===== src/rtl/core_trace_sink.sv =====
// Retirement/debug trace sink: FIFOs committed instructions and memory-sweep dump records onto one stream.
// Optional TRACE_SINK_DROP_CNT_EN adds a saturating dropped-commit counter on drop_cnt_o.
module core_trace_sink #(
   parameter int XLEN  = 32,
   parameter int DEPTH = 16
) (
   input  logic            clk_i,
   input  logic            rst_i,
   input  logic [XLEN-1:0] pc_i,
   input  logic [XLEN-1:0] instr_i,
   input  logic [4:0]      reg_addr_i,
   input  logic [XLEN-1:0] reg_data_i,
   input  logic            stall_i,
   output logic [XLEN-1:0] addr_o,
   input  logic [XLEN-1:0] data_i,
   input  logic            dump_start_i,
   input  logic [XLEN-1:0] dump_base_i,
   input  logic [15:0]     dump_len_i,
   output logic            trc_valid_o,
   input  logic            trc_ready_i,
   output logic            trc_kind_o,
   output logic [XLEN-1:0] trc_pc_o,
   output logic [XLEN-1:0] trc_instr_o,
   output logic [4:0]      trc_rd_o,
   output logic [XLEN-1:0] trc_data_o,
   output logic            busy_o,
   output logic            overflow_o
`ifdef TRACE_SINK_DROP_CNT_EN
   ,
   output logic [15:0]     drop_cnt_o
`endif
);

   localparam int AW = $clog2(DEPTH);
   localparam logic [AW:0] DEPTH_C = (AW+1)'(DEPTH);

   typedef struct packed {
      logic            kind;
      logic [XLEN-1:0] pc;
      logic [XLEN-1:0] instr;
      logic [4:0]      rd;
      logic [XLEN-1:0] data;
   } rec_t;

   typedef enum logic {IDLE, SWEEP} state_e;

   state_e          state_q, state_d;
   logic [XLEN-1:0] addr_q, addr_d;
   logic [15:0]     cnt_q, cnt_d;
   logic [AW-1:0]   wr_ptr_q, wr_ptr_d, rd_ptr_q, rd_ptr_d;
   logic [AW:0]     count_q, count_d;
   logic            overflow_q, overflow_d;
   rec_t            mem_q [DEPTH];
   rec_t            push_rec, head_rec;
   logic            commit_vld, pop, room, push, dump_push, drop;

   // NOTE: every signal gets a default at the top of always_comb so no path leaves it unassigned (no latch).
   always_comb begin
      commit_vld = !stall_i && (instr_i != '0);
      pop        = (count_q != '0) && trc_ready_i;
      room       = (count_q != DEPTH_C) || pop;
      drop       = commit_vld && !room;
      dump_push  = (state_q == SWEEP) && !commit_vld && room;
      push       = (commit_vld && room) || dump_push;

      push_rec = '{kind: 1'b0, pc: pc_i, instr: instr_i, rd: reg_addr_i, data: reg_data_i};
      if (!commit_vld) push_rec = '{kind: 1'b1, pc: addr_q, instr: '0, rd: '0, data: data_i};

      wr_ptr_d   = wr_ptr_q;
      rd_ptr_d   = rd_ptr_q;
      count_d    = count_q;
      overflow_d = overflow_q | drop;
      if (push) wr_ptr_d = wr_ptr_q + 1'b1;
      if (pop)  rd_ptr_d = rd_ptr_q + 1'b1;
      if (push && !pop) count_d = count_q + 1'b1;
      if (pop && !push) count_d = count_q - 1'b1;

      state_d = state_q;
      addr_d  = addr_q;
      cnt_d   = cnt_q;
      case (state_q)
         IDLE: begin
            if (dump_start_i && (dump_len_i != '0)) begin
               state_d = SWEEP;
               addr_d  = dump_base_i & ~XLEN'(3);
               cnt_d   = dump_len_i;
            end
         end
         SWEEP: begin
            if (dump_push) begin
               addr_d = addr_q + XLEN'(4);
               cnt_d  = cnt_q - 1'b1;
               if (cnt_q == 16'd1) state_d = IDLE;
            end
         end
         default: state_d = IDLE;
      endcase
   end

   // NOTE: state registers use non-blocking assignments so all flops update together at the edge.
   always_ff @(posedge clk_i or posedge rst_i) begin
      if (rst_i) begin
         state_q    <= IDLE;
         addr_q     <= '0;
         cnt_q      <= '0;
         wr_ptr_q   <= '0;
         rd_ptr_q   <= '0;
         count_q    <= '0;
         overflow_q <= 1'b0;
      end else begin
         state_q    <= state_d;
         addr_q     <= addr_d;
         cnt_q      <= cnt_d;
         wr_ptr_q   <= wr_ptr_d;
         rd_ptr_q   <= rd_ptr_d;
         count_q    <= count_d;
         overflow_q <= overflow_d;
      end
   end

   // NOTE: FIFO storage is not reset; outputs are masked to zero whenever the FIFO is empty.
   always_ff @(posedge clk_i) begin
      if (push) mem_q[wr_ptr_q] <= push_rec;
   end

   assign head_rec    = mem_q[rd_ptr_q];
   assign trc_valid_o = (count_q != '0);
   assign addr_o      = addr_q;
   assign busy_o      = (state_q == SWEEP);
   assign overflow_o  = overflow_q;

   always_comb begin
      trc_kind_o  = 1'b0;
      trc_pc_o    = '0;
      trc_instr_o = '0;
      trc_rd_o    = '0;
      trc_data_o  = '0;
      if (trc_valid_o) begin
         trc_kind_o  = head_rec.kind;
         trc_pc_o    = head_rec.pc;
         trc_instr_o = head_rec.instr;
         trc_rd_o    = head_rec.rd;
         trc_data_o  = head_rec.data;
      end
   end

`ifdef TRACE_SINK_DROP_CNT_EN
   logic [15:0] drop_cnt_q, drop_cnt_d;

   always_comb begin
      drop_cnt_d = drop_cnt_q;
      if (drop && (drop_cnt_q != 16'hFFFF)) drop_cnt_d = drop_cnt_q + 1'b1;
   end

   always_ff @(posedge clk_i or posedge rst_i) begin
      if (rst_i) drop_cnt_q <= '0;
      else       drop_cnt_q <= drop_cnt_d;
   end

   assign drop_cnt_o = drop_cnt_q;
`endif

endmodule


===== config.mk =====
export PLATFORM = ihp-sg13g2
export DESIGN_NAME = core_trace_sink
export DESIGN_NICKNAME = d
export VERILOG_FILES = /design/src/rtl/core_trace_sink.sv
export SDC_FILE = /design/constraint.sdc
export NUM_CORES = 1
export LEC_CHECK = 0
export BUFFER_PORTS_ARGS = -buffer_cell sg13g2_buf_4
export CAP_MARGIN = 20
export CELL_PAD_IN_SITES_DETAIL_PLACEMENT = 0
export CELL_PAD_IN_SITES_GLOBAL_PLACEMENT = 1
export CORE_MARGIN = 20
export CORE_UTILIZATION = 52
export DETAILED_ROUTE_END_ITERATION = 6
export GPL_TIMING_DRIVEN = 0
export HOLD_SLACK_MARGIN = 0.06
export PLACE_DENSITY_LB_ADDON = 0.1
export SLEW_MARGIN = 25
export SYNTH_ARGS = -nofsm -noshare
export SYNTH_HDL_FRONTEND = slang
export SYNTH_SLANG_ARGS = --single-unit

===== constraint.sdc =====
create_clock -name clk_i -period 1.8 [get_ports clk_i]
set_input_delay 0.27 -clock clk_i [delete_from_list [all_inputs] [get_ports clk_i]]
set_output_delay 0.27 -clock clk_i [all_outputs]
set_load 0.01 [all_outputs]

==> key figures, run 1 <==
Status
  • Status: complete, but fails checks
  • Violated checks: fanout limit, setup timing

Worst setup path
  • Max FO, Critical Path: 8
  • Setup CP Type: input port to flop
  • Crit path DAT: 2.52 ns
  • Crit. End Element: flop
  • Worst Setup Start Kind: input port
  • Worst path required time: between 2 and 2.5 ns

Placement
  • Gpl congestion: 0.535
  • Post-DP HPWL: about 310000 µm
  • Area after DPL: 171000 µm²
  • PortBufs: 317

Timing
  • Final hold vios: 0
  • Max Freq: 0.452 GHz
  • Worst relative slew slack: 84.5%
  • Max-fanout violation count: 1
  • Final period util: 123%
  • Worst Tran Pin Value: a little under 0.4 ns
  • Max-slew violation count: 0
  • RSZ-0062 raised after global routing: true
  • Min Clock Period, post-route: 2.21 ns
  • Clock skew: 0.0129 ns
  • Setup ws final: -0.410 ns
  • Final number of setup-violating endpoints: between 1500 and 2000

Detailed routing
  • WL Metal3: 190000 µm
  • Drt total wl: 400000 µm
  • DR vias: between 60000 and 70000
  • Final ANT Viol Nets: 0
  • Initial DRC count: 3747
  • Residual DRC count: 0
  • Via density: about 6.2
  • Wl on Metal2: 195000 µm
  • Routed WL per cell: 39.9 µm
  • WL Metal4: around 15000 µm
  • DR pass1 iterations: 5

Finish
  • Post-route cell area: roughly 200000 µm²
  • Antenna Cells: 0
  • Area Overhead vs Synth: 31.0%
  • Nets@finish: around 10000
  • Final core utilization: roughly 69%
  • Share of layout cells above drive strength 1: a little under a fifth

Floorplan
  • Die area: 333000 µm²
  • CORE AREA: 286000 µm²
  • Rows: 141
  • Die height: 577 µm
  • # IOs: roughly 320
  • Initial core utilization: a little over half
  • # Taps: 0
  • Die extent in x: 577 µm

Power and ir drop
  • Leakage: 7440 nW
  • Pwr dens: 892 nW/µm²
  • Max VDD drop: 42900 µV

Yosys
  • Synth Register Bits: 1693
  • Syn_area_per_cell: 21.5 µm²
  • Post-synth top area cell: dfrbpq_1
  • Syn Inst Count: 6956
  • Cell area after synthesis: 150000 µm²
  • Synth top area share: 55.4%
  • Number of library cell types mapped by synthesis: 36
  • Post-synthesis sequential area ratio: a little under three fifths
  • Area contributors post-synth: dfrbpq_1 (55%), mux4_1 (13%), o21ai_1 (10%), nand2_1 (8.2%), buf_8 (5.9%)
  • Syn. warnings: 1

Flow run
  • MaxCap Viol Count: 0

Global routing
  • Gr usage total: 14.9%
  • Total congestion overflow: 0
  • Vias in the first global route: about 63000
  • Initial antenna violation count: 4
  • Largest net degree at the start of global routing: 17
  • Global-route wire length before repair: 556000 µm

CTS
  • TritonCTS Buffers: about 260
  • Clock sinks: around 1700
  • Root Driver: buf_16
  • H-tree depth: 5
  • CTS tree: done
  • Clock Latency Late Sink: 0.45 ns
  • Longest Clk Path Bufs: 4
  • Clock-pin slew on the worst setup and hold paths: approximately 0.030 ns

Hold path
  • Min-Delay Path Class: input port to flop
## power by group
group	total (W)	switching (W)	internal [W]
Sequential	0.0776	0.00524	0.0724
Clock	0.0338	0.0117	0.0221
Combinational	0.0638	0.0292	0.0345
Total	0.175	0.0462	0.129
## layer usage
metal | up-vias | global-route usage, % | part of all wire (%)
Metal5 | - | 0.0452 | 0.16
Metal4 | 49 | 0.737 | 3.8
Metal3 | 1621 | 26.0 | 47
Metal2 | 29542 | 33.4 | 49
Metal1 | 30746 | - | -
## flip-flops by register name, summed over array words and instances (netlist names)
register / flops
addr_o: 30
busy_o: 1
cnt_q: 16
count_q: 5
mem_q: 1632
overflow_o: 1
rd_ptr_q: 4
wr_ptr_q: 4
## cells in the mapped netlist
cell type  number
nor4_1         20
xnor2_1         8
nor4_2          4
a221oi_1        1
mux4_1        510
inv_1          31
nand4_1        13
a21oi_1       108
and2_1        160
o21ai_1      1731
and4_1          4
nor3_1         24
or2_1          14
nand2b_1        8
buf_2         104
dfrbpq_1     1693
nor2_2          1
buf_4         175
buf_16         30
nor2b_1         7
nand3_1        26
nand3b_1        1
or3_1           2
a22oi_1        21
nor2_1         28
buf_8         376
and3_1          3
tielo           1
tiehi           1
a21o_1         11
or4_1           4
nand2_2         1
nand2_1      1700
buf_1         131
xor2_1          3
nor3_2          1
## cells by family after synthesis
kind of cell | share of synthesized area [%]
and+or+nand+nor | 10.3
AOI/OAI and AO/OA | 11.4
DFF | 55.4
buffers and inverters | 9.90
muxes | 13.0
xor gates and xnor gates | 0.107
other | 0.00969
## final timing paths
check	startpoint	to	slack, ns	cells past startpoint
worst min register to register	mem_q[13][49]	mem_q[13][49]	0.28	2
min in group asynchronous	rst_i	addr_o[18]	0.34	3
worst min-delay path	pc_i[27]	mem_q[11][96]	0.16	4
max in group asynchronous	rst_i	cnt_q[15]	0.53	6
worst max register to register	count_q[0]	mem_q[3][48]	-0.26	15
worst max-delay path	instr_i[12]	mem_q[3][48]	-0.41	16
## through the flow
step / TNS (ns) / worst slack, ns / hold WS [ns] / power, W / std cells
6_report: -324.02 / -0.410 / 0.159 / 0.175 / 10038
5_1_grt: -415.93 / -0.519 / 0.0663 / 0.181 / 10038
4_1_cts: -354.51 / -0.500 / 0.0601 / 0.171 / 9941
3_5_place_dp: -2284.81 / -1.97 / 0.275 / 0.133 / 9520
3_3_place_gp: -1307.21 / -1.14 / 0.271 / 0.129 / 8905
2_1_floorplan: 0 / 0.252 / 0.262 / 0.112 / 8588
## worst max-delay path, stage by stage
cell,delay (ns)
buf_4,0.06
nor4_1,0.18
and4_2,0.25
a21oi_2,0.24
buf_8,0.16
buf_16,0.08
buf_16,0.07
buf_16,0.07
o21ai_1,0.31
buf_8,0.19
buf_8,0.08
buf_8,0.07
buf_16,0.09
buf_8,0.08
buf_1,0.20
o21ai_1,0.10
## layout by cell type, fill, tap and decap left out, types with 26 or more instances in the layout
master	netlist	layout
a21oi_1	108	88
and2_1	160	132
and2_2	0	28
buf_1	131	459
buf_16	30	493
buf_2	104	157
buf_4	175	525
buf_8	376	543
dfrbpq_1	1693	1686
dlygate4sd3_1	0	89
inv_1	31	31
mux4_1	510	510
nand2_1	1700	1672
nand2_2	1	29
nand3_1	26	26
nor2_1	28	28
o21ai_1	1731	1731
tiehi	1	1632
## timing repair
action,CTS,global route
hold endpoints to repair,277,0
resized for setup,860,468
setup endpoints to repair,1787,1772
setup buffers,67,111
pin swaps,48,62
hold buffers,89,0
## cell type report
class | count | area (µm²)
flip-flops and latches | 1693 | 83000
clock buffers | 274 | 12400
inverters | 31 | 169
repair buffers | 1194 | 19100
plain buffers | 798 | 17500
fillers | 12285 | 89400
multi-input cells | 4414 | 52400
tie cells | 1634 | 11900
Power figures use the tool's default switching activity.
==> run 2, diff against run 1 <==
Settings changed: TNS_END_PERCENT set to 5.
==> run 2 against run 1 <==
Effect of this change: the run still ends with fanout limit, setup timing unresolved; clock-buffer cell count unchanged; core utilization decreased by 0.95 points; global-route usage about the same; combinational power decreased by 3%; sequential power about the same; largest power group unchanged.
==> key figures, run 2 (same netlist as run 1, synthesis figures left out) <==
Detailed routing
  • Residual DRC count: 0
  • Routed WL per cell: 39.9 µm
  • DR vias: ~60000
  • DR pass1 iterations: 5
  • Drt total wl: 397000 µm
  • Final ANT Viol Nets: 0
  • Initial DRC count: ~3800
  • Via density: 6.19

Worst setup path
  • Worst Setup Start Kind: input port
  • Number of buffers and inverters on the critical path: 9
  • Top cell by count, worst path: buf_8
  • Crit path DAT: about 2.5 ns
  • Worst path required time: 2.11 ns
  • Max FO, Critical Path: 8
  • Setup CP Type: input port to flop
  • CP peak stage delay: 0.28 ns
  • Crit. End Element: flop
  • Worst-path cell chain: buf_4, nor4_1, and4_2, a21oi_2, buf_8, buf_16, buf_8, o21ai_1, buf_8, buf_8, buf_16, buf_8, buf_1, nand2_1, o21ai_1
  • Top delay family on crit path: buffers and inverters
  • CP max-delay cell: o21ai_1

Floorplan
  • Initial core utilization: between 50% and 60%
  • CORE AREA: 286000 µm²
  • Die height: roughly 580 µm
  • Die area: 333000 µm²
  • # Taps: 0
  • Die extent in x: 577 µm
  • Rows: 141
  • # IOs: 323

Timing
  • Worst Tran Pin Value: 0.425 ns
  • RSZ-0062 raised after global routing: true
  • Setup ws final: -0.378 ns
  • Max Freq: 0.459 GHz
  • Clock skew: 0.0125 ns
  • Min Clock Period, post-route: 2.18 ns
  • Final hold vios: 0
  • Final number of setup-violating endpoints: 1598
  • Worst relative slew slack: ~83%
  • Max-fanout violation count: 1
  • Final period util: 121%
  • Max-slew violation count: 0
  • Hold Worst Slack: 0.163 ns

Placement
  • Gpl congestion: 0.535
  • Dpl ws: -1.97 ns
  • Post-DP HPWL: 311000 µm
  • Cells after DPL: 9520
  • PortBufs: 317

CTS
  • CTS tree: done
  • H-tree depth: 5
  • Clock-pin slew on the worst setup and hold paths: around 0.03 ns
  • Longest Clk Path Bufs: 4
  • TritonCTS Buffers: ~260
  • Root Driver: buf_16
  • Clock Latency Late Sink: around 0.45 ns
  • Clock sinks: roughly 1700

Global routing
  • Largest net degree at the start of global routing: 17
  • Initial antenna violation count: 6
  • Gr usage total: 14.8%
  • Total congestion overflow: 0
  • Global-route wire length before repair: approximately 550000 µm
  • Vias in the first global route: between 60000 and 70000

Finish
  • Largest register FFs: 1632
  • Commonest non-fill, non-tap cell in the layout: o21ai_1
  • Commonest cells after routing, fill and taps aside: o21ai_1 (1731), nand2_1 (1693), dfrbpq_1 (1687)
  • Antenna Cells: 0
  • Nets@finish: 10146
  • Most flops, register: mem_q
  • # fillers: 12562
  • Area Overhead vs Synth: 29.2%
  • Final Instance Count excl. Fillers: roughly 10000
  • Share of layout cells above drive strength 1: 17.4%
  • Final core utilization: 67.8%

Flow run
  • MaxCap Viol Count: 0

Status
  • Status: complete, but fails checks
  • Violated checks: fanout limit, setup timing

Power and ir drop
  • Final total power: 0.173 W
  • Max VDD drop: 41200 µV
  • Pwr dens: 895 nW/µm²
  • Leakage: 7520 nW

Hold path
  • Min-Delay Path Class: input port to flop
run 2: layout make-up:
class                           instances  area, µm²  share of cell area, %
Sequential cell                      1693      82900                   42.8
Multi-Input combinational cell       4414      52300                   27.0
Buffer                                806      17100                   8.81
Timing Repair Buffer                 1119      16900                   8.73
Clock buffer                          274      12400                   6.41
Tie cell                             1634      11900                   6.12
Inverter                               31        169                 0.0871
run 2: repair_timing:
item,in CTS,in global routing
gates cloned,0,0
endpoints found under the setup margin,1787,1753
endpoints found under the hold margin,277,0
pin swaps,30,60
hold buffers,89,0
resized for setup,746,383
setup buffers,47,53
run 2: worst reg2reg max path, stage by stage (launching register included):
cell      delay, ns
dfrbpq_2       0.18
or4_1          0.23
nor3_1         0.11
buf_4          0.14
buf_8          0.08
buf_4          0.11
nor3_1         0.05
o21ai_1        0.15
buf_8          0.17
buf_8          0.08
buf_16         0.08
buf_8          0.09
buf_1          0.25
nand2_1        0.13
o21ai_1        0.06
run 2: per-layer routing:
metal / track usage [%] / vias to the layer above / wire length (µm)
Metal2: 33.3 / 29546 / 192000
Metal1: - / 30581 / -
Metal5: 0.0653 / - / 476
Metal4: 0.696 / 33 / 15200
Metal3: 25.9 / 1582 / 190000
run 2: path summary, 6_finish.rpt:
check	slack, ns	from	end	depth (start not counted)
max	-0.38	instr_i[12]	mem_q[2][13]	15
min	0.16	pc_i[31]	mem_q[10][100]	4
max reg2reg	-0.24	count_q[0]	mem_q[2][13]	14
min reg2reg	0.28	mem_q[13][52]	mem_q[13][52]	2
max in group asynchronous	0.50	rst_i	cnt_q[15]	6
min in group asynchronous	0.34	rst_i	addr_o[18]	3
run 2: where the power goes:
| group | internal, W | switching [W] |
|---|---|---|
| clock | 0.0221 | 0.0117 |
| sequential | 0.0724 | 0.00518 |
| combinational | 0.0331 | 0.0289 |
run 2: through the flow:
step / TNS, ns / instance area, µm²
6_report: -270.56 / 194000
5_1_grt: -385.17 / 194000
4_1_cts: -332.95 / 190000
3_5_place_dp: -2284.81 / 171000
3_3_place_gp: -1307.21 / 166000
2_1_floorplan: 0 / 162000
